`src/rtl/tt_smsdac_core.sv`:
```
// tt_smsdac_core
// 16-element, tree-structured, first-order mismatch-shaping unit-element DAC
// encoder. A 5-bit code is saturated to 0..16 and split through a binary tree
// of 15 switching blocks in 4 layers. Each odd split is steered up or down by
// a small per-block state so element usage is balanced over time.
//
// Ports:
//   clk      - sole clock, rising edge
//   rst_n    - asynchronous active-low reset
//   ena      - design-selected flag (ignored)
//   ui_in    - [4:0] code x, [5] shape_en, [6] dither_en, [7] unused
//   uio_in   - unused
//   uo_out   - unit-element drive e[7:0]   (registered)
//   uio_out  - unit-element drive e[15:8]  (registered)
//   uio_oe   - constant 8'hFF, all bidirectional pins are outputs
module tt_smsdac_core (
    input  logic       clk,
    input  logic       rst_n,
    input  logic       ena,
    input  logic [7:0] ui_in,
    input  logic [7:0] uio_in,
    output logic [7:0] uo_out,
    output logic [7:0] uio_out,
    output logic [7:0] uio_oe
);
    localparam int NBLK = 15;           // switching blocks
    localparam int NCNT = 2 * NBLK + 1; // block inputs plus 16 leaf counts

    // Switching state per block, two's complement: 2'b01=+1, 2'b00=0, 2'b11=-1
    logic [1:0]  q_r      [0:NBLK-1];
    logic [1:0]  q_next_s [0:NBLK-1];
    logic [4:0]  cnt_s    [0:NCNT-1];
    logic [15:0] lfsr_r;
    logic [15:0] e_r;
    logic [15:0] e_next_s;
    logic [14:0] rnd_s;
    logic [4:0]  xc_s;
    logic        lfsr_fb_s;
    logic        shape_en_s;
    logic        unused_s;

    // Switching value for one block: 0 on even counts; on odd counts steer
    // against the stored imbalance, using the random bit only when balanced.
    function automatic logic [1:0] switch_val(input logic [4:0] c,
                                              input logic [1:0] q,
                                              input logic       r,
                                              input logic       shape_en);
        logic [1:0] s;
        s = 2'b00;
        if (c[0] == 1'b0) begin
            s = 2'b00;
        end else if (shape_en == 1'b0) begin
            s = 2'b01;
        end else if (q == 2'b01) begin
            s = 2'b11;
        end else if (q[1] == 1'b1) begin
            s = 2'b01;
        end else if (r == 1'b1) begin
            s = 2'b01;
        end else begin
            s = 2'b11;
        end
        return s;
    endfunction

    assign shape_en_s = ui_in[5];
    assign xc_s       = (ui_in[4:0] > 5'd16) ? 5'd16 : ui_in[4:0];
    assign rnd_s      = ui_in[6] ? lfsr_r[14:0] : 15'h7FFF;
    // Taps 16,14,13,11 -> bits 15,13,12,10, shifting toward the MSB
    assign lfsr_fb_s  = lfsr_r[15] ^ lfsr_r[13] ^ lfsr_r[12] ^ lfsr_r[10];
    assign unused_s   = ^{ena, uio_in, ui_in[7]};

    // Tree split: block k feeds 2k+1 (lower-index half) and 2k+2 (upper half);
    // entries NBLK..NCNT-1 are the per-element counts (0 or 1).
    always_comb begin
        logic [1:0] sw_v;
        logic [4:0] sum_v;
        sw_v  = 2'b00;
        sum_v = 5'd0;
        for (int i = 0; i < NCNT; i++) begin
            cnt_s[i] = 5'd0;
        end
        for (int k = 0; k < NBLK; k++) begin
            q_next_s[k] = q_r[k];
        end
        e_next_s = 16'h0000;
        cnt_s[0] = xc_s;
        for (int k = 0; k < NBLK; k++) begin
            sw_v  = switch_val(cnt_s[k], q_r[k], rnd_s[k], shape_en_s);
            // c+s is even whenever s is nonzero, so the shift is exact
            sum_v = cnt_s[k] + {{3{sw_v[1]}}, sw_v};
            cnt_s[2*k+1] = {1'b0, sum_v[4:1]};
            cnt_s[2*k+2] = cnt_s[k] - {1'b0, sum_v[4:1]};
            if (shape_en_s && cnt_s[k][0]) begin
                q_next_s[k] = q_r[k] + sw_v;
            end else begin
                q_next_s[k] = q_r[k];
            end
        end
        for (int j = 0; j < 16; j++) begin
            e_next_s[j] = cnt_s[NBLK+j][0];
        end
    end

    // State and output registers; reset clears everything immediately
    always_ff @(posedge clk or negedge rst_n) begin
        if (!rst_n) begin
            lfsr_r <= 16'hACE1;
            e_r    <= 16'h0000;
            for (int k = 0; k < NBLK; k++) begin
                q_r[k] <= 2'b00;
            end
        end else begin
            lfsr_r <= {lfsr_r[14:0], lfsr_fb_s};
            e_r    <= e_next_s;
            for (int k = 0; k < NBLK; k++) begin
                q_r[k] <= q_next_s[k];
            end
        end
    end

    assign uo_out  = e_r[7:0];
    assign uio_out = e_r[15:8];
    assign uio_oe  = 8'hFF;

endmodule

```
`config.mk`:
```
export PLATFORM = asap7
export DESIGN_NAME = tt_smsdac_core
export DESIGN_NICKNAME = d
export VERILOG_FILES = /design/src/rtl/tt_smsdac_core.sv
export SDC_FILE = /design/constraint.sdc
export NUM_CORES = 1
export LEC_CHECK = 0
export BUFFER_PORTS_ARGS = -buffer_cell BUFx2_ASAP7_75t_R
export CORE_ASPECT_RATIO = 0.9
export CORE_MARGIN = 1
export CORE_UTILIZATION = 40
export CORNER = TC
export DETAILED_ROUTE_END_ITERATION = 7
export PLACE_DENSITY = 0.72
export SLEW_MARGIN = 10
export SYNTH_ARGS = -nofsm -noshare
export SYNTH_HDL_FRONTEND = slang
export SYNTH_SLANG_ARGS = --single-unit
```
`constraint.sdc`:
```
# times in ps, capacitances in fF
create_clock -name clk -period 1210 [get_ports clk]
set_input_delay 121 -clock clk [delete_from_list [all_inputs] [get_ports clk]]
set_output_delay 121 -clock clk [all_outputs]
set_load 10 [all_outputs]
```
==> results of run 1 <==
[sequential cells by signal, indices dropped and copies added (netlist names)]
register  count
lfsr_r       16
e_r          16
q_r          30
[worst max path at each step]
| stage | from | end | slack, ps |
|---|---|---|---|
| 2_1_floorplan | ui_in[6] | e_r[14] | 360 |
| 3_3_place_gp | ui_in[5] | e_r[13] | 263 |
| 3_5_place_dp | ui_in[5] | e_r[13] | 254 |
| 4_1_cts | ui_in[5] | e_r[13] | 319 |
| 5_1_grt | ui_in[5] | e_r[13] | 291 |
| 6_report | ui_in[5] | e_r[13] | 320 |
[Yosys cell counts (7+ instances only)]
cell	count
AND2x2	13
AND3x1	22
AO21x1	27
BUFx2	15
DFFASRHQNx1	62
FAx1	8
INVx1	73
NAND2x1	26
OA21x2	15
OAI21x1	8
OR2x2	8
OR3x1	7
XNOR2x2	29
[worst register-to-register path: stages (launching register included)]
cell and delay, ps:
DFFASRHQNx1 69, INVx1 18, AO21x1 38, NAND2x1 28, INVx1 18, FAx1 35
INVx1 28, AO21x1 31, AO211x2 29, AO21x1 27, FAx1 105, XNOR2x2 49
XNOR2x2 43, FAx1 92, INVx1 40, FAx1 93, NOR2x1 39, AND3x1 35
OR2x2 21
[layout by cell type, fill, tap and decap left out, types with 5 or more instances in the layout]
cell          n
TIEHIx1      70
XOR2x2        6
OAI21x1       8
AO21x1       27
OR2x2         8
AOI21x1       5
BUFx4         9
XNOR2x2      29
OA21x2       15
AND2x2       13
FAx1          8
AND3x1       22
DFFASRHQNx1  62
OR3x1         7
INVx1        73
BUFx2        25
NAND2x1      26
NOR2x1        6
[layer usage]
metal,up-vias,global-route usage (%),routed length (um)
M6,0,0,0
M7,-,0,0
M1,1257,-,-
M5,0,2.531,28
M3,170,11.53,405
M4,26,2.150,78
M2,1835,12.91,310
[cells by family (layout without fill, tap and decap cells)]
| group | count (synthesis) | after routing |
|---|---|---|
| buf+inv | 94 | 119 |
| other cells | 1 | 70 |
| compound gates | 73 | 73 |
| xor+xnor | 40 | 40 |
| fa+ha+maj | 11 | 11 |
| flops | 62 | 62 |
| simple gates | 93 | 93 |
[power breakdown]
group	leakage, nW	switching, mW	total, mW	internal, mW
clock network	2.58	0.0215	0.0511	0.0296
logic	24.0	0.0962	0.174	0.0774
registers	10.6	0.0140	0.104	0.0898
total	37.2	0.132	0.329	0.197
[cell type report]
| class | count | area [sq um] |
|---|---|---|
| inverters | 78 | 3.499 |
| clock buffers | 15 | 1.925 |
| flip-flops and latches | 62 | 23.50 |
| tie cells | 70 | 3.062 |
| repair buffers | 25 | 1.837 |
| well taps | 80 | 2.333 |
| fillers | 641 | 69.39 |
| clock inverters | 1 | 0.08748 |
| multi-input cells | 217 | 25.00 |
[per-stage QoR]
stage | instance area, sq um | hold WS (ps) | worst slack (ps) | power, mW
after CTS | 61.25 | 45.54 | 319.5 | 0.3303
after detailed placement | 59.24 | 50.53 | 253.9 | 0.2796
after global placement | 59.24 | 50.05 | 263.4 | 0.2763
final | 61.25 | 45.29 | 319.5 | 0.3286
after global routing | 61.25 | 47.19 | 291.3 | 0.3404
after floorplan | 56.31 | 48.36 | 360.4 | 0.2596
==> summary.md, run 1 <==
| Metric | Value |
|---|---|
| Outcome | `complete, no violations` |
| Vias in the first global route | `3068` |
| Post-synthesis async set-or-reset flop share | `100.0%` |
| Hold Path Class | `flop to flop` |
| Clock root cell | `BUFx4` |
| Slew Limit Fails | `0` |
| Fin crit period | `890.5 ps` |
| MaxCap Viol Count | `0` |
| Final core utilization | `46.89%` |
| Nets | `490` |
| Post-synth design cell area | `roughly 53 sq um` |
| Total iterations of the first detailed-routing run | `2` |
| Vias/cell | `roughly 6.0` |
| DIE WIDTH | `14.17 um` |
| Cell Pwr Density | `~5400 nW/um^2` |
| Worst reg2reg path endpoint | `e_r[13]` |
| Final ANT Viol Nets | `0` |
| Synth Warn # | `1` |
| Post-synthesis area per instance | `0.1425 sq um` |
| Number of cells on the critical path | `18` |
| Total GRT Usage | `5.891%` |
| WHS Path Cells | `1` |
| CP max-delay cell | `FAx1` |
| Fmax | `about 1100 MHz` |
| Adder-cell share of the synthesized area | `3.803%` |
| Die area | `183.4 sq um` |
| Largest family of logic cells by synthesized area | `simple AND/OR/NAND/NOR gates` |
| Crit path capture type | `flop` |
| Skew-Pair Late Insertion Delay | `between 60 and 70 ps` |
| Synth cell types | `34` |
| Compound-Gate Fraction of Synth Area | `14.99%` |
| Initial core utilization | `40.79%` |
| Mapped Cells | `between 300 and 400` |
| Clk sinks | `62` |
| DIE HEIGHT | `around 13 um` |
| CTS hold repair buffers | `0` |
| Residual DRC | `0` |
| PortBufs | `24` |
| Final hold violation count | `0` |
| RR Startpoint | `q_r[28]` |
| Crit start category | `primary input` |
| Hpwl dp | `631 um` |
| Slew of the pin with the lowest slew margin | `a little under 200 ps` |
| Final non-filler cell total | `between 500 and 600` |
| Final worst path period share | `between 70% and 80%` |
| Top post-synthesis cells by area | `DFFASRHQNx1, XNOR2x2, INVx1` |
| Synth-to-Final Area Change | `14.94%` |
| RSZ-0062 raised after global routing | `no` |
| Iter 0 DRT Violations | `45` |
| Largest net degree at the start of global routing | `63` |
| Required @ worst endpoint | `1254 ps` |
| WL per Instance | `1.502 um` |
| Setup_tns | `0 ps` |
| Number of endpoints failing setup at the final stage | `0` |
| Placed Cells | `around 530` |
| Cell depth of the worst flop-to-flop path | `18` |
| Slew HR | `38.64%` |
| Post-CTS Setup Bufs | `0` |
| Worst Hold End | `lfsr_r[12]` |
| Max stage delay on crit path | `roughly 110 ps` |
| Most used DFF post-synth | `DFFASRHQNx1` |
| TritonCTS clock tree | `built` |
| #FFs+latches synth | `62` |
| H-Tree Depth | `3` |
| GP Congestion | `0.5160` |
| Post-synth top area share | `44.10%` |
| Buf/Inv on CP | `4` |
| Post-synthesis xor/xnor area fraction | `12.18%` |
| Via count | `around 3300` |
| Largest area contributor in the netlist | `DFFASRHQNx1` |
| Grt ovf | `0` |
| Post_cts resized | `0` |
| Leakage power | `37.22 nW` |
| Synthesized-area fraction occupied by and/or/nand/nor cells | `15.95%` |
| Hold Path Origin | `lfsr_r[11]` |
| Core footprint | `roughly 130 sq um` |
| Part of the Yosys area used for sequential elements | `between 40% and 50%` |
| Core Rows | `40` |
| First-pass GRT wire length | `1.366 mm` |
| Num CTS Buffers | `9` |
| Clock skew | `4.640 ps` |
| Fraction of layout cells with a size suffix above 1 | `27.56%` |
| CP Cell Sequence | `BUFx2 > AND4x1 > NAND2x1 > INVx1 > FAx1 > INVx1 > AND3x1 > AO211x2 > AO21x1 > FAx1 > XNOR2x2 > XNOR2x2 > FAx1 > INVx1 > FAx1 > NOR2x1 > AND3x1 > OR2x2` |
| Register-to-Register Setup Slack | `around 360 ps` |
| Delay-heaviest family, CP | `adder cells` |
| Critical path fanouts, max | `26` |
| Critical path type | `primary input to flop` |
| Clk slew on worst S/H paths | `around 21 ps` |
| CP Data Arrival Time | `935 ps` |
| Clock Path Buffers | `2` |
| Maximum vdd drop | `1373 uV` |
| Antenna diodes | `0` |
| I/O pin total | `43` |
| CP most frequent cell | `FAx1` |
| Routed WL | `roughly 820 um` |
(Power assumes the default switching activity.)
==> inputs of run 2 (changes only) <==
--- a/config.mk
+++ b/config.mk
@@ -11,7 +11,7 @@
 export CORE_UTILIZATION = 40
 export CORNER = TC
 export DETAILED_ROUTE_END_ITERATION = 7
-export PLACE_DENSITY = 0.72
+export PLACE_DENSITY = 0.74
 export SLEW_MARGIN = 10
 export SYNTH_ARGS = -nofsm -noshare
 export SYNTH_HDL_FRONTEND = slang
==> constraint.sdc (replaced) <==
# times in ps, capacitances in fF
create_clock -name clk -period 760 [get_ports clk]
set_input_delay 76 -clock clk [delete_from_list [all_inputs] [get_ports clk]]
set_output_delay 76 -clock clk [all_outputs]
set_load 10 [all_outputs]
==> summary.md, run 2 (synthesis gave the netlist of run 1 again) <==
| Metric | Value |
|---|---|
| Vias in the first global route | `3244` |
| Crit start category | `flop` |
| Critical path type | `flop to flop` |
| Register-to-Register Setup Slack | `37 ps` |
| Clk slew on worst S/H paths | `22 ps` |
| Clock skew | `about 4 ps` |
| Hpwl dp | `644.1 um` |
| Leakage power | `about 39 nW` |
| GP Congestion | `0.5511` |
| Final worst path period share | `95.17%` |
| CP max-delay cell | `DFFASRHQNx1` |
| Residual DRC | `0` |
| Critical Path Start | `q_r[28]` |
| First-pass GRT wire length | `approximately 1.4 mm` |
| WL per Instance | `1.491 um` |
| Required @ worst endpoint | `between 800 and 900 ps` |
| Biggest registers after layout | `q_r (30), e_r (16), lfsr_r (16)` |
| Initial core utilization | `between 40% and 50%` |
| M2 Track Usage GR | `around 14%` |
| Total iterations of the first detailed-routing run | `2` |
| Worst reg2reg path endpoint | `e_r[14]` |
| Die area | `183.4 sq um` |
| CP Cell Sequence | `INVx1 > AO21x2 > NAND2x1 > INVx1 > FAx1 > INVx1 > AO21x1 > OA211x2 > OR3x1 > AND2x4 > INVx3 > FAx1 > XNOR2x2 > XNOR2x2 > FAx1 > INVx1 > FAx1 > XOR2x2 > XNOR2x2 > XNOR2x1 > XNOR2x1 > XOR2x1` |
| Fraction of layout cells with a size suffix above 1 | `roughly 30%` |
| Nets | `506` |
| Core Rows | `40` |
| Final ANT Viol Nets | `0` |
| CP Data Arrival Time | `about 770 ps` |
| Most common cell after layout, fill and taps aside | `INVx1` |
| Final hold violation count | `0` |
| I/O pin total | `43` |
| DIE HEIGHT | `~13 um` |
| Placed cell area | `60.49 sq um` |
| Clk sinks | `62` |
| PortBufs | `24` |
| Buf/Inv on CP | `5` |
| TritonCTS clock tree | `built` |
| Vias/cell | `5.979` |
| Antenna diodes | `0` |
| Commonest non-fill, non-tap cells in the layout | `INVx1, TIEHIx1, DFFASRHQNx1` |
| Crit path capture type | `flop` |
| Slew of the pin with the lowest slew margin | `approximately 210 ps` |
| Largest register by flop count | `q_r` |
| Synth-to-Final Area Change | `17.10%` |
| RSZ-0062 raised after global routing | `no` |
| Via count | `~3400` |
| Post-route cell area | `62.40 sq um` |
| Clock Path Buffers | `2` |
| H-Tree Depth | `3` |
| Outcome | `complete, no violations` |
| Gr busiest metal | `M2` |
| Skew-Pair Late Insertion Delay | `approximately 62 ps` |
| Fin crit period | `723.3 ps` |
| Hold Path Class | `flop to flop` |
| Clock root cell | `BUFx4` |
| Critical Path Sink | `e_r[14]` |
| Grt ovf | `0` |
| Cell Pwr Density | `around 8400 nW/um^2` |
| Fmax | `1383 MHz` |
| Number of endpoints failing setup at the final stage | `0` |
| Critical path fanouts, max | `4` |
| Cell depth of the worst flop-to-flop path | `22` |
| Global Route M4 Usage | `~2.3%` |
| Iter 0 DRT Violations | `90` |
| Slew Limit Fails | `0` |
| Grt M3 use | `about an eighth` |
| Max stage delay on crit path | `between 60 and 70 ps` |
| Total GRT Usage | `6.036%` |
| Max reg flops | `30` |
| Largest net degree at the start of global routing | `63` |
| RR Startpoint | `q_r[28]` |
| Maximum vdd drop | `around 2000 uV` |
| Final Hold Slack | `48.92 ps` |
| Delay-heaviest family, CP | `XOR/XNOR gates` |
| Num CTS Buffers | `9` |
| DIE WIDTH | `14.17 um` |
| Number of cells on the critical path | `22` |
| Routed WL | `841 um` |
| Core footprint | `130.6 sq um` |
| Slew HR | `34.01%` |
| MaxCap Viol Count | `0` |
| CTS hold repair buffers | `0` |
## run 2: layer usage
| layer | vias to the layer above | part of all wire (%) | wire (um) |
|---|---|---|---|
| M1 | 1289 | - | - |
| M2 | 1881 | 37 | 311 |
| M3 | 179 | 51 | 428 |
| M4 | 23 | 9.8 | 82 |
| M5 | 0 | 2.3 | 19 |
| M6 | 0 | 0 | 0 |
| M7 | - | 0 | 0 |
## run 2: where the power goes
| group | internal (mW) | switching [mW] | leakage [nW] |
|---|---|---|---|
| clock | 0.0359 | 0.0369 | 2.14 |
| sequential | 0.143 | 0.0220 | 10.6 |
| combinational | 0.130 | 0.155 | 26.0 |
## run 2: how the worst min path moves through the flow
stage | slack (ps) | cells after the start | start | end
after global routing | 50 | 1 | lfsr_r[11] | lfsr_r[12]
after global placement | 50 | 1 | lfsr_r[11] | lfsr_r[12]
after detailed placement | 50 | 1 | lfsr_r[11] | lfsr_r[12]
after floorplan | 48 | 1 | lfsr_r[11] | lfsr_r[12]
after CTS | 49 | 1 | lfsr_r[11] | lfsr_r[12]
final | 49 | 1 | lfsr_r[11] | lfsr_r[12]
## run 2: area by class of cell
cell class	count	area [sq um]
Clock buffer	12	1.400
Sequential cell	62	23.50
Inverter	78	3.514
Timing Repair Buffer	41	3.237
Tap cell	80	2.333
Clock inverter	4	0.3353
Fill cell	660	68.23
Multi-Input combinational cell	217	25.02
Tie cell	70	3.062
## run 2: per-stage QoR
stage               setup slack [ps]  instances  setup TNS [ps]  power [mW]  utilization (%)
CTS                            36.35        564               0      0.5257            47.77
finish                         36.68        564               0      0.5226            47.77
floorplan                     -26.12        443          -68.36      0.4140                -
global route                   6.816        564               0      0.5438            47.77
global placement              -21.67        546          -22.13      0.4476            46.31
detailed placement            -37.78        546          -65.04      0.4525            46.31
## run 2: repair_timing
item | in CTS | in global routing
gates resized for setup | 0 | 0
endpoints found under the setup margin | 1 | 0
setup buffers | 2 | 0
==> inputs of run 3 (changes only) <==
--- a/config.mk
+++ b/config.mk
@@ -11,7 +11,9 @@
 export CORE_UTILIZATION = 40
 export CORNER = TC
 export DETAILED_ROUTE_END_ITERATION = 7
+export MAX_ROUTING_LAYER = M5
 export PLACE_DENSITY = 0.74
+export SETUP_SLACK_MARGIN = 50.0
 export SLEW_MARGIN = 10
 export SYNTH_ARGS = -nofsm -noshare
 export SYNTH_HDL_FRONTEND = slang
==> summary.md, run 3 (synthesis gave the netlist of run 1 again) <==
| Metric | Value |
|---|---|
| Outcome | `complete, no violations` |
| Number of cells on the critical path | `21` |
| WL per Instance | `1.504 um` |
| WL M3 | `426 um` |
| M2 wire length | `337 um` |
| Synth-to-Final Area Change | `19.18%` |
| Total GRT Usage | `roughly 8.1%` |
| Clk slew on worst S/H paths | `22 ps` |
| RR Startpoint | `lfsr_r[0]` |
| DIE HEIGHT | `12.95 um` |
| Critical path type | `flop to flop` |
| Initial core utilization | `40.79%` |
| Grt ovf | `0` |
| Vias in the first global route | `3218` |
| CP Cell Sequence | `AO21x2 > NAND2x2 > INVx2 > FAx1 > INVx1 > AO21x1 > OA211x2 > OR3x1 > AND2x4 > INVx3 > FAx1 > XNOR2x2 > XNOR2x2 > FAx1 > INVx1 > FAx1 > XOR2x2 > XNOR2x2 > XNOR2x1 > XNOR2x1 > XOR2x1` |
| Hold Path Class | `flop to flop` |
| DIE WIDTH | `approximately 14 um` |
| Sw Pwr | `0.2167 mW` |
| Crit start category | `flop` |
| First-pass GRT wire length | `1.432 mm` |
| GP Congestion | `0.5501` |
| Iter 0 DRT Violations | `56` |
| Core Rows | `40` |
| Nets | `515` |
| MaxCap Viol Count | `0` |
| Max reg flops | `30` |
| Vias/cell | `a little under 6` |
| Cell depth of the worst flop-to-flop path | `21` |
| Maximum vdd drop | `1991 uV` |
| Commonest non-fill, non-tap cells in the layout | `INVx1, TIEHIx1, DFFASRHQNx1` |
| CP max-delay cell | `DFFASRHQNx1` |
| Critical path fanouts, max | `4` |
| Delay-heaviest family, CP | `XOR/XNOR gates` |
| Clk sinks | `62` |
| CTS hold repair buffers | `0` |
| Fin crit period | `700.8 ps` |
| Critical Path Start | `lfsr_r[0]` |
| Leakage power | `40.42 nW` |
| Via count | `3376` |
| Clock root cell | `BUFx4` |
| Die area | `roughly 180 sq um` |
| Final core utilization | `48.62%` |
| CP most frequent cell | `FAx1` |
| I/O pin total | `43` |
| DR top layer | `M5` |
| PortBufs | `24` |
| RSZ-0062 raised after global routing | `yes` |
| DP Worst Slack | `-30.77 ps` |
| Slew HR | `between 30% and 40%` |
| Cell Pwr Density | `8528 nW/um^2` |
| Int Pwr | `0.3248 mW` |
| TritonCTS clock tree | `built` |
| Hpwl dp | `640 um` |
| M4 wire len | `approximately 69 um` |
| Slew of the pin with the lowest slew margin | `208.7 ps` |
| Largest net degree at the start of global routing | `63` |
| Most common cell after layout, fill and taps aside | `INVx1` |
| Fmax | `1427 MHz` |
| FILL cells | `between 600 and 700` |
| Largest register by flop count | `q_r` |
| Antenna diodes | `0` |
| Skew-Pair Late Insertion Delay | `63 ps` |
| Fraction of layout cells with a size suffix above 1 | `around a third` |
| Power share of the clock group | `14.9%` |
| Required @ worst endpoint | `between 800 and 900 ps` |
| Routed WL | `roughly 860 um` |
| Num CTS Buffers | `9` |
| Worst reg2reg path endpoint | `e_r[14]` |
| Logic pwr share | `54.6%` |
| Sequential group share of total power | `30.5%` |
| Number of endpoints failing setup at the final stage | `0` |
| Net Sw Frac | `40.01%` |
| Critical Path Sink | `e_r[14]` |
| Clock skew | `4.728 ps` |
| Slew Limit Fails | `0` |
| Core footprint | `130.6 sq um` |
| Final hold violation count | `0` |
| Crit path capture type | `flop` |
| Final ANT Viol Nets | `0` |
| Total iterations of the first detailed-routing run | `4` |
| Final worst path period share | `about 90%` |
| Clock Path Buffers | `2` |
| Residual DRC | `0` |
| Max stage delay on crit path | `approximately 73 ps` |
| PnR worst setup slack | `59.19 ps` |
| Register-to-Register Setup Slack | `59 ps` |
| Buf/Inv on CP | `4` |
| CP Data Arrival Time | `744 ps` |
| Biggest registers after layout | `q_r (30), e_r (16), lfsr_r (16)` |
| H-Tree Depth | `3` |
run 3: cell count changes in the layout (fill, tap and decap cells not counted), sizes merged:
| cell | change |
|---|---|
| BUF | +10 |
| INV | -1 |
run 3: final cells by class:
class,instances,area (sq um),share of cell area (%)
multi-input cells,217,25.09,39.51
clock buffers,13,1.706,2.686
well taps,80,2.333,3.673
repair buffers,50,4.024,6.336
tie cells,70,3.062,4.821
inverters,78,3.528,5.556
clock inverters,3,0.2624,0.4132
flip-flops and latches,62,23.50,37.01
run 3: through the flow:
step / TNS, ps / power [mW] / cell area, sq um / hold slack (ps) / instances
after global routing: 0 / 0.5619 / 63.51 / 51.46 / 573
final: 0 / 0.5416 / 63.51 / 48.01 / 573
after floorplan: -68.36 / 0.4140 / 56.53 / 48.36 / 443
after global placement: -19.03 / 0.4470 / 60.40 / 49.71 / 545
after detailed placement: -38.97 / 0.4527 / 60.40 / 50.03 / 545
after CTS: 0 / 0.5387 / 62.90 / 47.68 / 567
run 3: worst min-delay path by stage:
stage               startpoint    endpoint  cells past startpoint
floorplan           lfsr_r[11]  lfsr_r[12]                      1
finish              lfsr_r[11]  lfsr_r[12]                      1
CTS                 lfsr_r[11]  lfsr_r[12]                      1
global placement    lfsr_r[11]  lfsr_r[12]                      1
global route        lfsr_r[11]  lfsr_r[12]                      1
detailed placement  lfsr_r[11]  lfsr_r[12]                      1
run 3: repair_timing:
action | CTS | global route
setup buffers | 6 | 6
endpoints found under the setup margin | 6 | 2
pin swaps | 2 | 12
cloned | 0 | 0
resized for setup | 0 | 3
run 3: routing by layer:
metal | GRT usage [%] | vias up
M2 | 14.27 | 1896
M4 | 1.777 | 30
M1 | - | 1306
M3 | 11.93 | 144
M6 | - | 0
M5 | 2.646 | 0
M7 | - | -
run 3: power by group through the flow:
stage,registers [mW],logic [mW],clock network (mW)
2_1_floorplan,0.165,0.249,0
3_3_place_gp,0.167,0.280,0
6_report,0.165,0.296,0.0806
4_1_cts,0.165,0.292,0.0818
3_5_place_dp,0.168,0.285,0
5_1_grt,0.167,0.310,0.0851
